--- src/rtl/nco_pkg.sv ---
// nco_pkg: shared types and constants for the NCO datapath.
//   SAMPLE_W     sine-table sample width
//   LERP_FRAC_W  interpolation fraction width
//   LERP_TAG_W   voice/channel tag width
//   sample_t     signed table sample
//   lerp_stage_t canonical layout of one interpolator pipeline stage at the
//                default widths; 'arith' carries the difference in S1, the
//                scaled product in S2 and the result in S3.
package nco_pkg;
  localparam int SAMPLE_W     = 12;
  localparam int LERP_FRAC_W  = 8;
  localparam int LERP_TAG_W   = 2;
  localparam int LERP_ARITH_W = SAMPLE_W + LERP_FRAC_W + 2;

  typedef logic signed [SAMPLE_W-1:0] sample_t;

  typedef struct packed {
    logic                           valid;
    logic [LERP_TAG_W-1:0]          tag;
    sample_t                        first;
    logic [LERP_FRAC_W-1:0]         frac;
    logic signed [LERP_ARITH_W-1:0] arith;
  } lerp_stage_t;
endpackage

--- src/rtl/lerp_stage_reg.sv ---
// lerp_stage_reg: one valid/ready pipeline register slot.
//   clk, reset_n          clock, asynchronous active-low reset (valid only)
//   in_valid/in_ready     upstream handshake; in_ready = ~valid | out_ready
//   in_data               payload captured on an accepted transfer
//   out_valid/out_ready   downstream handshake
//   out_data              registered payload
// Only the valid bit is reset; the payload is qualified by it.
module lerp_stage_reg
  import nco_pkg::*;
#(
  parameter int PAYLOAD_W = 8
) (
  input  logic                 clk,
  input  logic                 reset_n,
  input  logic                 in_valid,
  output logic                 in_ready,
  input  logic [PAYLOAD_W-1:0] in_data,
  output logic                 out_valid,
  input  logic                 out_ready,
  output logic [PAYLOAD_W-1:0] out_data
);
  logic                 vld_q;
  logic [PAYLOAD_W-1:0] data_q;

  // Slot can take new data when empty or when its content leaves this edge.
  assign in_ready = ~vld_q | out_ready;

  always_ff @(posedge clk or negedge reset_n) begin
    if (!reset_n) begin
      vld_q <= 1'b0;
    end else if (in_ready) begin
      vld_q <= in_valid;
    end
  end

  always_ff @(posedge clk) begin
    if (in_valid && in_ready) begin
      data_q <= in_data;
    end
  end

  assign out_valid = vld_q;
  assign out_data  = data_q;
endmodule

--- src/rtl/lerp_pipe.sv ---
// lerp_pipe: 3-stage handshaked signed linear interpolator.
//   out = first + ((second - first) * frac) >>> FRAC_BITS
// Build option: define LERP_ROUND_EN to add 2^(FRAC_BITS-1) before the shift
// (round half up); otherwise the shift floors toward -inf. Latency is 3 in
// both builds.
// Ports:
//   clk, reset_n                 clock, asynchronous active-low reset
//   in_valid/in_ready            input handshake
//   in_first, in_second          signed samples at table index n, n+1
//   in_frac                      unsigned fractional phase
//   in_tag                       channel id, passed through
//   out_valid/out_ready          output handshake
//   out_data, out_tag            interpolated sample and its channel id
//   busy                         any stage holds valid data
module lerp_pipe
  import nco_pkg::*;
#(
  parameter int WIDTH     = SAMPLE_W,
  parameter int FRAC_BITS = LERP_FRAC_W,
  parameter int TAG_W     = LERP_TAG_W
) (
  input  logic                    clk,
  input  logic                    reset_n,
  input  logic                    in_valid,
  output logic                    in_ready,
  input  logic signed [WIDTH-1:0] in_first,
  input  logic signed [WIDTH-1:0] in_second,
  input  logic [FRAC_BITS-1:0]    in_frac,
  input  logic [TAG_W-1:0]        in_tag,
  output logic                    out_valid,
  input  logic                    out_ready,
  output logic signed [WIDTH-1:0] out_data,
  output logic [TAG_W-1:0]        out_tag,
  output logic                    busy
);
  localparam int DIFF_W = WIDTH + 1;
  localparam int PROD_W = WIDTH + FRAC_BITS + 2;

  typedef struct packed {
    logic [TAG_W-1:0]          tag;
    logic signed [WIDTH-1:0]   first;
    logic [FRAC_BITS-1:0]      frac;
    logic signed [DIFF_W-1:0]  diff;
  } s1_t;

  typedef struct packed {
    logic [TAG_W-1:0]          tag;
    logic signed [WIDTH-1:0]   first;
    logic signed [PROD_W-1:0]  prod;
  } s2_t;

  typedef struct packed {
    logic [TAG_W-1:0]          tag;
    logic signed [WIDTH-1:0]   res;
  } s3_t;

  // Signed difference times the fraction taken as a non-negative number.
  // Both operands are widened to PROD_W first so the product is exact.
  function automatic logic signed [PROD_W-1:0] scale_frac(
    input logic signed [DIFF_W-1:0] d,
    input logic [FRAC_BITS-1:0]     f
  );
    logic signed [PROD_W-1:0] d_ext;
    logic signed [PROD_W-1:0] f_ext;
    d_ext = PROD_W'(d);
    f_ext = PROD_W'($signed({1'b0, f}));
    return d_ext * f_ext;
  endfunction

  // The scaled step never exceeds the difference, so first + step lies
  // between first and second and fits WIDTH; modulo truncation is exact.
  function automatic logic signed [WIDTH-1:0] lerp_round(
    input logic signed [WIDTH-1:0]  first,
    input logic signed [PROD_W-1:0] prod
  );
    logic signed [PROD_W-1:0] biased;
    logic signed [PROD_W-1:0] step;
`ifdef LERP_ROUND_EN
    biased = prod + $signed(PROD_W'(1) << (FRAC_BITS - 1));
`else
    biased = prod;
`endif
    step = biased >>> FRAC_BITS;
    return first + WIDTH'(step);
  endfunction

  s1_t  s1_d, s1_p0;
  s2_t  s2_d, s2_p1;
  s3_t  s3_d, s3_p2;
  logic vld_p0, vld_p1, vld_p2;
  logic rdy_p0, rdy_p1, rdy_p2;

  // ---- S1: capture operands and their difference
  always_comb begin
    s1_d.tag   = in_tag;
    s1_d.first = in_first;
    s1_d.frac  = in_frac;
    s1_d.diff  = DIFF_W'(in_second) - DIFF_W'(in_first);
  end

  lerp_stage_reg #(.PAYLOAD_W($bits(s1_t))) u_s1 (
    .clk      (clk),
    .reset_n  (reset_n),
    .in_valid (in_valid),
    .in_ready (rdy_p0),
    .in_data  (s1_d),
    .out_valid(vld_p0),
    .out_ready(rdy_p1),
    .out_data (s1_p0)
  );

  // ---- S2: scale the difference by the fraction
  always_comb begin
    s2_d.tag   = s1_p0.tag;
    s2_d.first = s1_p0.first;
    s2_d.prod  = scale_frac(s1_p0.diff, s1_p0.frac);
  end

  lerp_stage_reg #(.PAYLOAD_W($bits(s2_t))) u_s2 (
    .clk      (clk),
    .reset_n  (reset_n),
    .in_valid (vld_p0),
    .in_ready (rdy_p1),
    .in_data  (s2_d),
    .out_valid(vld_p1),
    .out_ready(rdy_p2),
    .out_data (s2_p1)
  );

  // ---- S3: shift back and add to the base sample
  always_comb begin
    s3_d.tag = s2_p1.tag;
    s3_d.res = lerp_round(s2_p1.first, s2_p1.prod);
  end

  lerp_stage_reg #(.PAYLOAD_W($bits(s3_t))) u_s3 (
    .clk      (clk),
    .reset_n  (reset_n),
    .in_valid (vld_p1),
    .in_ready (rdy_p2),
    .in_data  (s3_d),
    .out_valid(vld_p2),
    .out_ready(out_ready),
    .out_data (s3_p2)
  );

  // ---- Output: payload registers are not reset, so qualify them by valid
  assign in_ready  = rdy_p0;
  assign out_valid = vld_p2;
  assign out_data  = vld_p2 ? s3_p2.res : '0;
  assign out_tag   = vld_p2 ? s3_p2.tag : '0;
  assign busy      = vld_p0 | vld_p1 | vld_p2;
endmodule

--- config.mk ---
export PLATFORM = asap7
export DESIGN_NAME = lerp_pipe
export DESIGN_NICKNAME = d
export VERILOG_FILES = /design/src/rtl/nco_pkg.sv /design/src/rtl/lerp_stage_reg.sv /design/src/rtl/lerp_pipe.sv
export SDC_FILE = /design/constraint.sdc
export NUM_CORES = 1
export LEC_CHECK = 0
export BUFFER_PORTS_ARGS = -buffer_cell BUFx2_ASAP7_75t_R
export CELL_PAD_IN_SITES_DETAIL_PLACEMENT = 1
export CELL_PAD_IN_SITES_GLOBAL_PLACEMENT = 1
export CORE_AREA = 1.5 1.5 17.1 17.3
export CORNER = TC
export CTS_BUF_LIST = BUFx2_ASAP7_75t_R BUFx4_ASAP7_75t_R BUFx8_ASAP7_75t_R
export DETAILED_ROUTE_END_ITERATION = 10
export DIE_AREA = 0 0 18.6 18.8
export PLACE_DENSITY = 0.74
export SETUP_SLACK_MARGIN = 20.0
export SKIP_CTS_REPAIR_TIMING = 1
export SLEW_MARGIN = 20
export SYNTH_ARGS = -nofsm -noshare
export SYNTH_HDL_FRONTEND = slang
export SYNTH_SLANG_ARGS = --single-unit
export TNS_END_PERCENT = 1
--- constraint.sdc ---
# times in ps, capacitances in fF
create_clock -name clk -period 1030 [get_ports clk]
set_clock_uncertainty 5 [all_clocks]
set_input_delay 103 -clock clk [delete_from_list [all_inputs] [get_ports clk]]
set_output_delay 103 -clock clk [all_outputs]
set_load 2 [all_outputs]
== Yosys cells after proc, flatten, opt, wreduce, memory -nomap -nowiden ==
Index checks and enable logic that the tools add are counted.

* RAM bits: 0
* Register bits after elaboration: 88
* Word-level logic and storage cells: 22
* Memories kept: 0
* Bits of input ports: 38
* Bits in read-only memories: 0
* Bits in latches: 0

* Equality and inequality tests: 0
* Reductions and logical operators: 3
* Muxes and demuxes: 2
* Bitwise logic cells: 8
* Divide/modulo/power cells: 0
* $lt $le $gt $ge: 0
* Multipliers: 1
* Shifts and indexed selects: 0
* $add $sub $neg: 2

{| class="wikitable"
|+ Operators by type and width
! operator !! number
|-
| $mul 13x9->22 || 1
|-
| $sub 12x12->13 || 1
|-
| $add 12x12->12 || 1
|-
| $mux 12 || 1
|-
| $or 1x1->1 || 5
|-
| $logic_and 1x1->1 || 3
|-
| $not 1->1 || 3
|-
| $mux 2 || 1
|}

== Longest topological paths before layout ==
Gate-level depths: netlist (run 1).

* Depth after elaboration: 5
* Gate-level depth with buffers: 21
* Mapped depth without buffers: 21

== Cells and area by module ==
From an unflattened synthesis (run 1), not the netlist that was laid out.

* Cell total of the unflattened synthesis: 1017
* Area, all modules: 120.868 µm²

{| class="wikitable"
|+ By module, submodules not included
! module !! times used !! area each (µm²) !! cells each
|-
| lerp_pipe || 1 || 67.432 || 619
|-
| lerp_stage_reg at u_s2 || 1 || 22.424 || 167
|-
| lerp_stage_reg at u_s1 || 1 || 21.943 || 163
|-
| lerp_stage_reg at u_s3 || 1 || 9.069 || 68
|}

== Worst setup path after synthesis (run 1) ==
OpenSTA, ideal clock, no wires.

* Path type: flip-flop to flip-flop
* Start point: reg u_s1.data_q[13] (netlist: u_s1.out_data[13])
* End point: reg u_s2.data_q[19] (netlist: u_s2.out_data[19])
* Library setup time: 6.8 ps
* Path buffers: 1
* Data arrival time: 701.7 ps
* Stages on the path, launching flop included: 20
* Slack: 316.5 ps
* Path through: DFFHQNx1 > BUFx6f > XNOR2x2 > XNOR2x2 > OR2x2 > INVx1 > FAx1 > INVx1 > FAx1 > INVx1 > FAx1 > XOR2x2 > NAND2x1 > OA21x2 > MAJx2 > MAJx2 > MAJx2 > MAJx2 > AO221x1 > OA211x2

* Longest elaborated chain between the ends: 1

{| class="wikitable"
|+ RTL lines
! item !! RTL line !! RTL
|-
| start, declared || lerp_stage_reg.sv:23 || <nowiki>logic [PAYLOAD_W-1:0] data_q;</nowiki>
|-
| start signal, assigned || lerp_stage_reg.sv:38 || <nowiki>data_q <= in_data;</nowiki>
|-
| $mul 13x9->22 || lerp_pipe.sv:67 || <nowiki>return d_ext * f_ext;</nowiki>
|-
| end signal, assigned || lerp_stage_reg.sv:38 ||
|-
| end, declared || lerp_stage_reg.sv:23 ||
|}

Every way passes these cells.
A chain may end at the register's enable or synchronous reset.

== Worst setup path in the final report (run 1) ==
* Start point: reg u_s1.data_q[14] (netlist: u_s1.out_data[14])
* End point: reg u_s2.data_q[19] (netlist: u_s2.out_data[19])

Same word-level chain as after synthesis.

==> results of run 1 <==
layout by cell type, fill, tap and decap left out, types with 2 or more instances in the layout:
cell type and instances:
AND2x2 27, AND3x1 6, AO211x2 2, AO21x1 48
AO221x1 3, AO32x1 2, AOI21x1 18, BUFx2 54
BUFx3 2, BUFx4 9, DFFASRHQNx1 3, DFFHQNx1 75
FAx1 83, INVx1 152, INVx4 2, MAJx2 34
NAND2x1 40, NOR2x1 132, NOR3x1 2, OA211x2 6
OA21x2 33, OA31x2 3, OAI21x1 3, OAI22x1 2
OR2x2 43, OR3x1 10, OR4x1 8, OR5x1 2
TIEHIx1 3, XNOR2x2 47, XOR2x2 23
cell type report:
class | count | area share, %
sequential | 78 | 21.1
clock buffer | 9 | 0.841
tap | 116 | 3.10
timing repair buffer | 56 | 3.76
multi-input combinational | 580 | 63.9
clock inverter | 7 | 1.11
tie | 3 | 0.120
inverter | 152 | 6.09
through the flow:
| step | utilization, % | cells |
|---|---|---|
| after floorplan | - | 859 |
| after global placement | 44.0 | 985 |
| after detailed placement | 44.0 | 985 |
| after CTS | 44.8 | 1001 |
| after global routing | 44.8 | 1001 |
| final | 44.8 | 1001 |
worst max-delay path, stage by stage (launching register included):
cell and delay [ps]:
DFFHQNx1 116, XNOR2x2 52, XNOR2x2 36, OR2x2 28
INVx1 41, FAx1 54, INVx1 20, FAx1 40
INVx1 20, FAx1 101, XOR2x2 59, NAND2x1 18
OA21x2 30, MAJx2 29, MAJx2 29, MAJx2 29
MAJx2 30, AO221x1 30, OA211x2 37
power breakdown:
part,internal [mW],switching [mW],total [mW]
Clock,0.0206,0.0389,0.0595
Combinational,0.423,0.387,0.810
Sequential,0.139,0.0442,0.183
metal layers:
layer	track usage, %	part of all wire [%]
M3	12.3	47
M4	2.02	6.4
M6	0	0
M7	0	0
M2	15.7	44
M5	1.48	2.4
cells in the mapped netlist:
cell type,n
AO211x2,2
AOI21x1,18
BUFx2,43
OR2x2,43
AND2x2,27
MAJx2,34
OAI21x1,3
FAx1,83
OA31x2,3
NAND3x1,1
OA21x2,33
BUFx6f,2
XOR2x2,23
NOR2x1,132
AOI211x1,1
DFFHQNx1,75
BUFx4f,1
OAI22x1,2
TIEHIx1,1
OA211x2,6
AND4x1,1
AND3x1,6
OR4x1,8
OR3x1,10
NOR3x1,2
INVx1,152
XNOR2x2,47
AO21x1,48
OR5x1,2
AO32x1,2
NAND2x1,40
DFFASRHQNx1,3
AO221x1,3
kinds of logic (layout without fill, tap and decap cells):
logic type	after synthesis	after routing	synth area share, %
AOI/OAI and AO/OA	121	121	12.6
adders and majority gates	117	117	20.8
xor gates and xnor gates	70	70	10.9
buffers and inverters	198	224	9.89
other	1	3	0.0424
and+or+nand+nor	272	272	23.5
DFF	78	78	22.3
flip-flops by register name, summed over array words and instances, names as in the netlist:
register / cells
u_s3.out_valid: 1
u_s3.out_data: 14
u_s2.out_data: 26
u_s1.out_valid: 1
u_s2.out_valid: 1
u_s1.out_data: 35
path summary, 6_finish.rpt:
path | end | slack (ps) | cells after the start
min reg2reg | u_s2.out_data[34]$_DFFE_PP_ | 46 | 1
min in group clk | u_s2.out_data[34]$_DFFE_PP_ | 46 | 1
min | u_s3.out_valid$_DFFE_PN0P_ | 15 | 1
max | u_s2.out_data[19]$_DFFE_PP_ | 219 | 18
max reg2reg | u_s2.out_data[19]$_DFFE_PP_ | 219 | 18
max in group asynchronous | u_s1.out_valid$_DFFE_PN0P_ | 987 | 1
==> results.py, run 1 <==
metrics = {
    "detailed_routing": {
        "route.detailed.drc": 0,
        "wl_per_cell_um": 1.76,
        "ant_nets": 0,
        "drt-initial-drc-count": 126,
        "wl_m4_um": 113,
        "dr_wl_m3_um": 836,
        "vias": 6256,
        "m2_length_um": 767,
        "viasPerCell": 6.25,
        "wirelength_um": 1760,
        "first_pass_iters": 3,
    },
    "clock_tree": {
        "insertion_delay_ps": 68,
        "clkSinkCount": 78,
        "cts_buffer_depth": 2,
        "ctsRootBufferMaster": "BUFx4",
        "clkTransAtPathRegs_ps": 31,
        "cts_buffers": 9,
        "htreeDepth": 3,
        "cts_tree": "done",
    },
    "worst_setup_path": {
        "critPathLaunchType": "flop",
        "crit_path_end_kind": "flop",
        "rr_startpoint": "u_s1.out_data[14]$_DFFE_PP_",
        "arrival_ps": 869,
        "crit_type": "flop to flop",
        "cp_max_fo": 15,
        "crit_start": "u_s1.out_data[14]$_DFFE_PP_",
        "worstPathRequired_ps": 1088,
    },
    "die": {
        "std_cell_rows": 58,
        "start_util_pct": 42.3,
        "io_pins": 55,
        "dieArea_sq_um": 350,
        "core_sq_um": 244,
        "die_w_um": 18.6,
        "die_h_um": 18.8,
    },
    "pwr": {
        "power_mw": 1.05,
        "p_leak_nw": 77.6,
        "power_density_mw_per_mm2": 9640,
        "ir_worst_vdd_mv": 3.30,
    },
    "global_routing": {
        "grt_usage_pct": 6.44,
        "grt_pass1_wl_um": 2970,
        "first_global_vias": 6143,
        "grt_overflow_total": 0,
        "grt_max_degree": 49,
    },
    "synth": {
        "syn-cell-area_sq_um": 103,
        "ys_types": 33,
        "yosysTopAreaCell": "DFFHQNx1",
        "synth.top_cell.area_share_pct": 21.2,
        "yosys_warnings": 1,
        "avgSynthCellArea_sq_um": 0.120,
        "synth_area_leaders": "DFFHQNx1 21%, FAx1 16%, NOR2x1 11%",
        "yosysSeqAreaShare_pct": 22.3,
        "ys_seq_elements": 78,
        "postSynthCellCount": 857,
    },
    "worst_hold_path": {
        "hold_class": "input pin to asynchronous set/reset pin",
    },
    "sta": {
        "max_freq_ghz": 1.23,
        "period_share_pct": 78.7,
        "setup_ws_ps": 219,
        "hold_slack_ps": 14.9,
        "final_hold_viol_count": 0,
        "fin_crit_ps": 811,
        "tightestPinTransition_ps": 233,
        "slew_headroom_pct": 27.2,
        "rsz0062_at_grt": "no",
        "drv_slew": 0,
        "finalSetupViolCount": 0,
        "tns_ps": 0,
    },
    "layout": {
        "postLayoutCellArea_sq_um": 109,
        "seq_area_sq_um": 23.0,
        "nFillCells": 1617,
        "diodes": 0,
        "area_growth_pct": 5.99,
        "drive_gt1_share_pct": 32.8,
        "final_nets": 1001,
        "multi_input_area_sq_um": 69.8,
    },
    "outcome": {
        "run_status": "complete, no violations",
    },
    "place": {
        "dp_hpwl_um": 1490,
        "port_buffers": 54,
        "gp_congestion": 0.543,
        "dp_worst_setup_slack_ps": 224,
        "place_area_sq_um": 107,
    },
    "flow_run": {
        "maxCapViolCount": 0,
    },
}
Power figures use the tool's default switching activity.
==> run 2, diff against run 1 <==
--- a/config.mk
+++ b/config.mk
@@ -5,6 +5,7 @@
 export SDC_FILE = /design/constraint.sdc
 export NUM_CORES = 1
 export LEC_CHECK = 0
+export ABC_AREA = 1
 export BUFFER_PORTS_ARGS = -buffer_cell BUFx2_ASAP7_75t_R
 export CELL_PAD_IN_SITES_DETAIL_PLACEMENT = 1
 export CELL_PAD_IN_SITES_GLOBAL_PLACEMENT = 1
@@ -13,7 +14,7 @@
 export CTS_BUF_LIST = BUFx2_ASAP7_75t_R BUFx4_ASAP7_75t_R BUFx8_ASAP7_75t_R
 export DETAILED_ROUTE_END_ITERATION = 10
 export DIE_AREA = 0 0 18.6 18.8
-export PLACE_DENSITY = 0.74
+export PLACE_DENSITY = 0.75
 export SETUP_SLACK_MARGIN = 20.0
 export SKIP_CTS_REPAIR_TIMING = 1
 export SLEW_MARGIN = 20
==> constraint.sdc (replaced) <==
# times in ps, capacitances in fF
create_clock -name clk -period 761 [get_ports clk]
set_clock_uncertainty 5 [all_clocks]
set_input_delay 76.1 -clock clk [delete_from_list [all_inputs] [get_ports clk]]
set_output_delay 76.1 -clock clk [all_outputs]
set_load 2 [all_outputs]
==> results.py, run 2 <==
metrics = {
    "outcome": {
        "run_status": "complete, no violations",
    },
    "worst_setup_path": {
        "r2r_slack_ps": 89,
        "cp_max_fo": 12,
        "worstPathRequired_ps": 808,
        "rr_startpoint": "u_s1.out_data[18]$_DFFE_PP_",
        "r2r_end": "u_s2.out_data[15]$_DFFE_PP_",
        "crit_path_end_kind": "flop",
        "critPathLaunchType": "flop",
        "r2r_cells": 16,
        "arrival_ps": 720,
        "crit_type": "flop to flop",
    },
    "synth": {
        "synth.top_cell.area_share_pct": 21.3,
        "ys_types": 33,
        "postSynthCellCount": 887,
        "ys_seq_elements": 78,
        "synth_compound_area_share_pct": 15.3,
        "syn-cell-area_sq_um": 103,
        "yosysTopAreaCell": "DFFHQNx1",
        "yosys_warnings": 1,
        "synth_comb_area_leader": "simple AND/OR/NAND/NOR gates",
        "async_flop_share_pct": 3.85,
        "synth_fa_ha_area_share_pct": 16.5,
        "yosysSeqAreaShare_pct": 22.4,
        "ys.flop_type": "DFFHQNx1",
        "synth-xor-area-share_pct": 10.4,
        "yosysMostFrequentCell": "INVx1",
        "synth_common_cells": "185 x INVx1, 169 x NOR2x1, 83 x FAx1",
        "synth_area_leaders": "DFFHQNx1 21%, FAx1 16%, NOR2x1 14%",
        "synth-simple-area-share_pct": 24.4,
        "avgSynthCellArea_sq_um": 0.116,
    },
    "layout": {
        "final_nets": 1043,
        "layout_commonest_cell": "INVx1",
        "diodes": 0,
        "area_growth_pct": 6.54,
        "largest_reg_flops": 35,
        "nFillCells": 1665,
        "postLayoutCellArea_sq_um": 109,
        "final_cell_mix": "185 x INVx1, 169 x NOR2x1, 83 x FAx1, 75 x AO21x1, 75 x DFFHQNx1",
        "drive_gt1_share_pct": 20.2,
    },
    "pwr": {
        "power_density_mw_per_mm2": 12200,
        "power_mw": 1.33,
        "p_leak_nw": 77.3,
        "ir_worst_vdd_mv": 3.52,
    },
    "sta": {
        "rsz0062_at_grt": "no",
        "final_hold_viol_count": 0,
        "drv_slew": 0,
        "hold_slack_ps": 3.09,
        "fin_crit_ps": 672,
        "tightestPinTransition_ps": 198,
        "finalSetupViolCount": 0,
        "max_freq_ghz": 1.49,
        "tns_ps": 0,
        "slew_headroom_pct": 38.2,
        "period_share_pct": 88.4,
    },
    "clock_tree": {
        "cts_buffer_depth": 2,
        "htreeDepth": 3,
        "clkSinkCount": 78,
        "ctsRootBufferMaster": "BUFx4",
        "clkTransAtPathRegs_ps": 31,
        "cts_buffers": 9,
        "insertion_delay_ps": 68,
        "cts_tree": "done",
    },
    "die": {
        "start_util_pct": 42.2,
        "die_w_um": 18.6,
        "dieArea_sq_um": 350,
        "die_h_um": 18.8,
        "io_pins": 55,
        "core_sq_um": 244,
        "std_cell_rows": 58,
    },
    "worst_hold_path": {
        "hold_class": "input pin to asynchronous set/reset pin",
    },
    "detailed_routing": {
        "ant_nets": 0,
        "viasPerCell": 6.26,
        "drt-initial-drc-count": 145,
        "first_pass_iters": 4,
        "wirelength_um": 1920,
        "m2_length_um": 779,
        "dr_wl_m3_um": 988,
        "route.detailed.drc": 0,
        "wl_per_cell_um": 1.84,
        "vias": 6524,
        "wl_m4_um": 94,
    },
    "place": {
        "dp_hpwl_um": 1670,
        "port_buffers": 54,
        "place_area_sq_um": 108,
        "gp_congestion": 0.553,
    },
    "global_routing": {
        "grt_pass1_wl_um": 3190,
        "first_global_vias": 6604,
        "grt_max_degree": 43,
        "grt_overflow_total": 0,
        "grt_usage_pct": 7.02,
    },
    "flow_run": {
        "maxCapViolCount": 0,
    },
}
## run 2: layer usage
| metal | global-route usage, % | share of wire (%) |
|---|---|---|
| M7 | 0 | 0 |
| M6 | 0 | 0 |
| M5 | 1.59 | 3.0 |
| M4 | 1.44 | 4.9 |
| M3 | 14.9 | 51 |
| M2 | 16.1 | 41 |
## run 2: layout make-up
type	instances	area, sq um	share of cell area (%)
inverter	185	8.09	7.39
clock inverter	7	0.919	0.839
tie	3	0.131	0.120
clock buffer	9	0.919	0.839
tap	116	3.38	3.09
timing repair buffer	61	4.53	4.14
sequential	78	23.0	21.0
multi-input combinational	584	68.5	62.6
## run 2: how the worst max path moves through the flow
stage	startpoint	end	cells after the start
floorplan	u_s1.out_data[14]$_DFFE_PP_	u_s2.out_data[19]$_DFFE_PP_	16
global placement	u_s1.out_data[18]$_DFFE_PP_	u_s2.out_data[15]$_DFFE_PP_	16
detailed placement	u_s1.out_data[18]$_DFFE_PP_	u_s2.out_data[15]$_DFFE_PP_	16
CTS	u_s1.out_data[18]$_DFFE_PP_	u_s2.out_data[19]$_DFFE_PP_	15
global route	u_s1.out_data[16]$_DFFE_PP_	u_s2.out_data[14]$_DFFE_PP_	15
finish	u_s1.out_data[18]$_DFFE_PP_	u_s2.out_data[15]$_DFFE_PP_	16
## run 2: worst max-delay path, stage by stage, from the launching register on
cell,delay (ps)
DFFHQNx1,112
INVx1,54
AO22x1,41
AO32x1,38
FAx1,48
INVx1,19
FAx1,41
INVx1,19
FAx1,68
NAND2x1,39
OAI21x1,19
OR3x1,32
OAI21x1,25
AOI21x1,25
OAI21x1,18
XNOR2x2,37
OAI21x1,11
## run 2: cell families (layout without fill, tap and decap cells)
logic type	after synthesis	after routing
other cells	1	3
compound gates	152	152
xor+xnor	66	66
flops	78	78
buf+inv	224	262
simple gates	283	283
fa+ha+maj	83	83
## run 2: per-stage QoR
stage,cells,worst slack [ps],utilization [%]
floorplan,889,146,-
global placement,1026,90.0,44.2
detailed placement,1026,88.2,44.2
CTS,1042,85.1,44.9
global route,1043,53.8,44.9
finish,1043,88.6,44.9
## run 2: power breakdown
group | leakage, nW | switching (mW) | internal [mW]
clock | 1.94 | 0.0508 | 0.0269
combinational | 57.6 | 0.532 | 0.488
sequential | 17.8 | 0.0499 | 0.186
total | 77.3 | 0.633 | 0.702
==> run 3, diff against run 2 <==
--- a/config.mk
+++ b/config.mk
@@ -9,16 +9,18 @@
 export BUFFER_PORTS_ARGS = -buffer_cell BUFx2_ASAP7_75t_R
 export CELL_PAD_IN_SITES_DETAIL_PLACEMENT = 1
 export CELL_PAD_IN_SITES_GLOBAL_PLACEMENT = 1
-export CORE_AREA = 1.5 1.5 17.1 17.3
+export CORE_AREA = 1.5 1.5 19 19.2
 export CORNER = TC
 export CTS_BUF_LIST = BUFx2_ASAP7_75t_R BUFx4_ASAP7_75t_R BUFx8_ASAP7_75t_R
 export DETAILED_ROUTE_END_ITERATION = 10
-export DIE_AREA = 0 0 18.6 18.8
-export PLACE_DENSITY = 0.75
+export DIE_AREA = 0 0 20.5 20.7
+export PLACE_DENSITY = 0.74
 export SETUP_SLACK_MARGIN = 20.0
 export SKIP_CTS_REPAIR_TIMING = 1
 export SLEW_MARGIN = 20
 export SYNTH_ARGS = -nofsm -noshare
 export SYNTH_HDL_FRONTEND = slang
+export SYNTH_HIERARCHICAL = 1
+export SYNTH_MINIMUM_KEEP_SIZE = 0
 export SYNTH_SLANG_ARGS = --single-unit
 export TNS_END_PERCENT = 1
==> results.py, run 3 <==
metrics = {
    "worst_hold_path": {
        "min-delay-start": "in_frac[6]",
        "hold_class": "input pin to flop",
    },
    "pwr": {
        "internal_power_mw": 0.696,
        "switchingPower_mw": 0.641,
        "clockPowerShare_pct": 6.1,
        "p_comb_share_pct": 79.3,
        "p_leak_nw": 91.8,
        "power_frac_seq_pct": 14.6,
        "switching_share_pct": 47.9,
        "power_density_mw_per_mm2": 10800,
        "ir_worst_vdd_mv": 2.94,
    },
    "sta": {
        "finalSetupViolCount": 0,
        "max_freq_ghz": 1.46,
        "drv_slew": 0,
        "rsz0062_at_grt": "no",
        "tightestPinTransition_ps": 215,
        "tns_ps": 0,
        "slew_headroom_pct": 32.8,
        "final_hold_viol_count": 0,
        "period_share_pct": 90.3,
        "fin_crit_ps": 687,
        "hold_slack_ps": 17.2,
    },
    "clock_tree": {
        "insertion_delay_ps": 68,
        "ctsRootBufferMaster": "BUFx4",
        "cts_buffers": 9,
        "clkTransAtPathRegs_ps": 31,
        "cts_tree": "done",
        "clkSinkCount": 78,
        "htreeDepth": 3,
        "cts_buffer_depth": 2,
    },
    "worst_setup_path": {
        "rr_startpoint": "u_s1/out_data[16]$_DFFE_PP_",
        "crit_slowest_cell": "INVx1",
        "cp_slowest_stage_delay_ps": 70,
        "crit_top_cell": "INVx1",
        "worstPathRequired_ps": 808,
        "crit_type": "flop to flop",
        "crit_start": "u_s1/out_data[16]$_DFFE_PP_",
        "critPathLaunchType": "flop",
        "crit_path_end_kind": "flop",
        "cp_max_fo": 18,
        "worstPathCellList": "INVx1 > AND2x2 > FAx1 > INVx1 > FAx1 > INVx1 > FAx1 > INVx1 > FAx1 > XNOR2x2 > INVx1 > AND3x1 > NOR2x1 > OAI21x1 > AOI21x1 > NOR3x1 > NOR2x1 > OAI21x1 > XNOR2x1 > INVx1 > OAI21x1",
        "arrival_ps": 734,
    },
    "global_routing": {
        "first_global_vias": 7174,
        "grt_usage_pct": 5.87,
        "grt_max_degree": 37,
        "grt_pass1_wl_um": 3360,
        "grt_overflow_total": 0,
    },
    "synth": {
        "avgSynthCellArea_sq_um": 0.112,
        "syn-cell-area_sq_um": 118,
        "yosys_warnings": 35,
        "postSynthCellCount": 1052,
        "syn_nets": 1173,
    },
    "layout": {
        "nFillCells": 2041,
        "seq_area_sq_um": 23.0,
        "diodes": 0,
        "final_cell_mix": "312 x INVx1, 164 x OAI21x1, 107 x AND2x2, 83 x FAx1, 75 x DFFHQNx1",
        "utilization_pct": 40.5,
        "largest_reg_flops": 35,
        "layout_commonest_cell": "INVx1",
        "fin_cells": 1220,
        "drive_gt1_share_pct": 27.8,
        "area_growth_pct": 4.81,
        "multi_input_area_sq_um": 75.5,
        "final_nets": 1206,
    },
    "detailed_routing": {
        "viasPerCell": 5.85,
        "first_pass_iters": 4,
        "route.detailed.drc": 0,
        "drt-initial-drc-count": 101,
        "vias": 7134,
        "wirelength_um": 1910,
        "ant_nets": 0,
        "wl_per_cell_um": 1.56,
    },
    "place": {
        "gp_congestion": 0.538,
        "dp.cells": 1198,
        "dp_hpwl_um": 1660,
        "port_buffers": 54,
    },
    "die": {
        "start_util_pct": 38.6,
        "dieArea_sq_um": 424,
        "die_w_um": 20.5,
        "die_h_um": 20.7,
        "io_pins": 55,
        "core_sq_um": 306,
        "std_cell_rows": 65,
    },
    "flow_run": {
        "maxCapViolCount": 0,
    },
    "outcome": {
        "run_status": "complete, no violations",
    },
}
==> run 3: cell count changes in the layout (fill, tap and decap cells not counted), sizes merged, moves of 3 or more <==
cell / before / now
INV: 191 / 326
NOR2: 170 / 45
OR3: 21 / 5
AND3: 15 / 8
AND2: 34 / 112
AO21: 75 / 29
NAND2: 36 / 42
BUF: 70 / 75
XNOR2: 12 / 20
OAI21: 39 / 164
AO22: 3 / 0
MAJ: 0 / 3
==> run 3: final timing paths <==
path	end	slack, ps	cells past startpoint
min reg2reg	u_s2/out_data[35]$_DFFE_PP_	53	3
max in group asynchronous	u_s3/out_valid$_DFFE_PN0P_	717	3
min in group asynchronous	u_s1/out_valid$_DFFE_PN0P_	18	3
max reg2reg	u_s2/out_data[19]$_DFFE_PP_	74	21
max	u_s2/out_data[19]$_DFFE_PP_	74	21
min	u_s1/out_data[19]$_DFFE_PP_	17	3
==> run 3: power groups by stage <==
stage	Combinational [mW]	Clock (mW)	Sequential, mW
global placement	1.06	0	0.200
CTS	1.07	0.0832	0.195
detailed placement	1.07	0	0.201
floorplan	0.994	0	0.200
global route	1.13	0.0870	0.196
finish	1.06	0.0816	0.195
==> run 3: final cells by class <==
class	instances	share of cell area (%)
Clock buffer	9	0.742
Clock inverter	7	1.00
Inverter	321	11.5
Multi-Input combinational cell	606	61.0
Sequential cell	78	18.6
Tap cell	130	3.06
Tie cell	3	0.106
Timing Repair Buffer	66	4.00
==> run 3: worst max-delay path: cells and delay by family (launching register included) <==
| kind | cells | cell delay [ps] |
|---|---|---|
| AOI/OAI and AO/OA | 4 | 67 |
| xor gates and xnor gates | 2 | 67 |
| adders and majority gates | 4 | 187 |
| buffers and inverters | 6 | 159 |
| DFF | 1 | 53 |
| and+or+nand+nor | 5 | 130 |
==> run 3: per-layer routing <==
| metal | track usage, % | routed length (um) |
|---|---|---|
| M4 | 1.32 | 91 |
| M5 | 1.16 | 35 |
| M2 | 14.4 | 829 |
| M7 | 0 | 0 |
| M6 | 0 | 0 |
| M3 | 11.6 | 952 |
==> run 3: metrics by stage <==
step / area, sq um / power [mW] / worst slack (ps)
finish: 124 / 1.34 / 74.1
global route: 124 / 1.41 / 36.6
global placement: 121 / 1.26 / 24.7
CTS: 123 / 1.35 / 8.41
floorplan: 118 / 1.19 / 120
detailed placement: 121 / 1.27 / 12.8
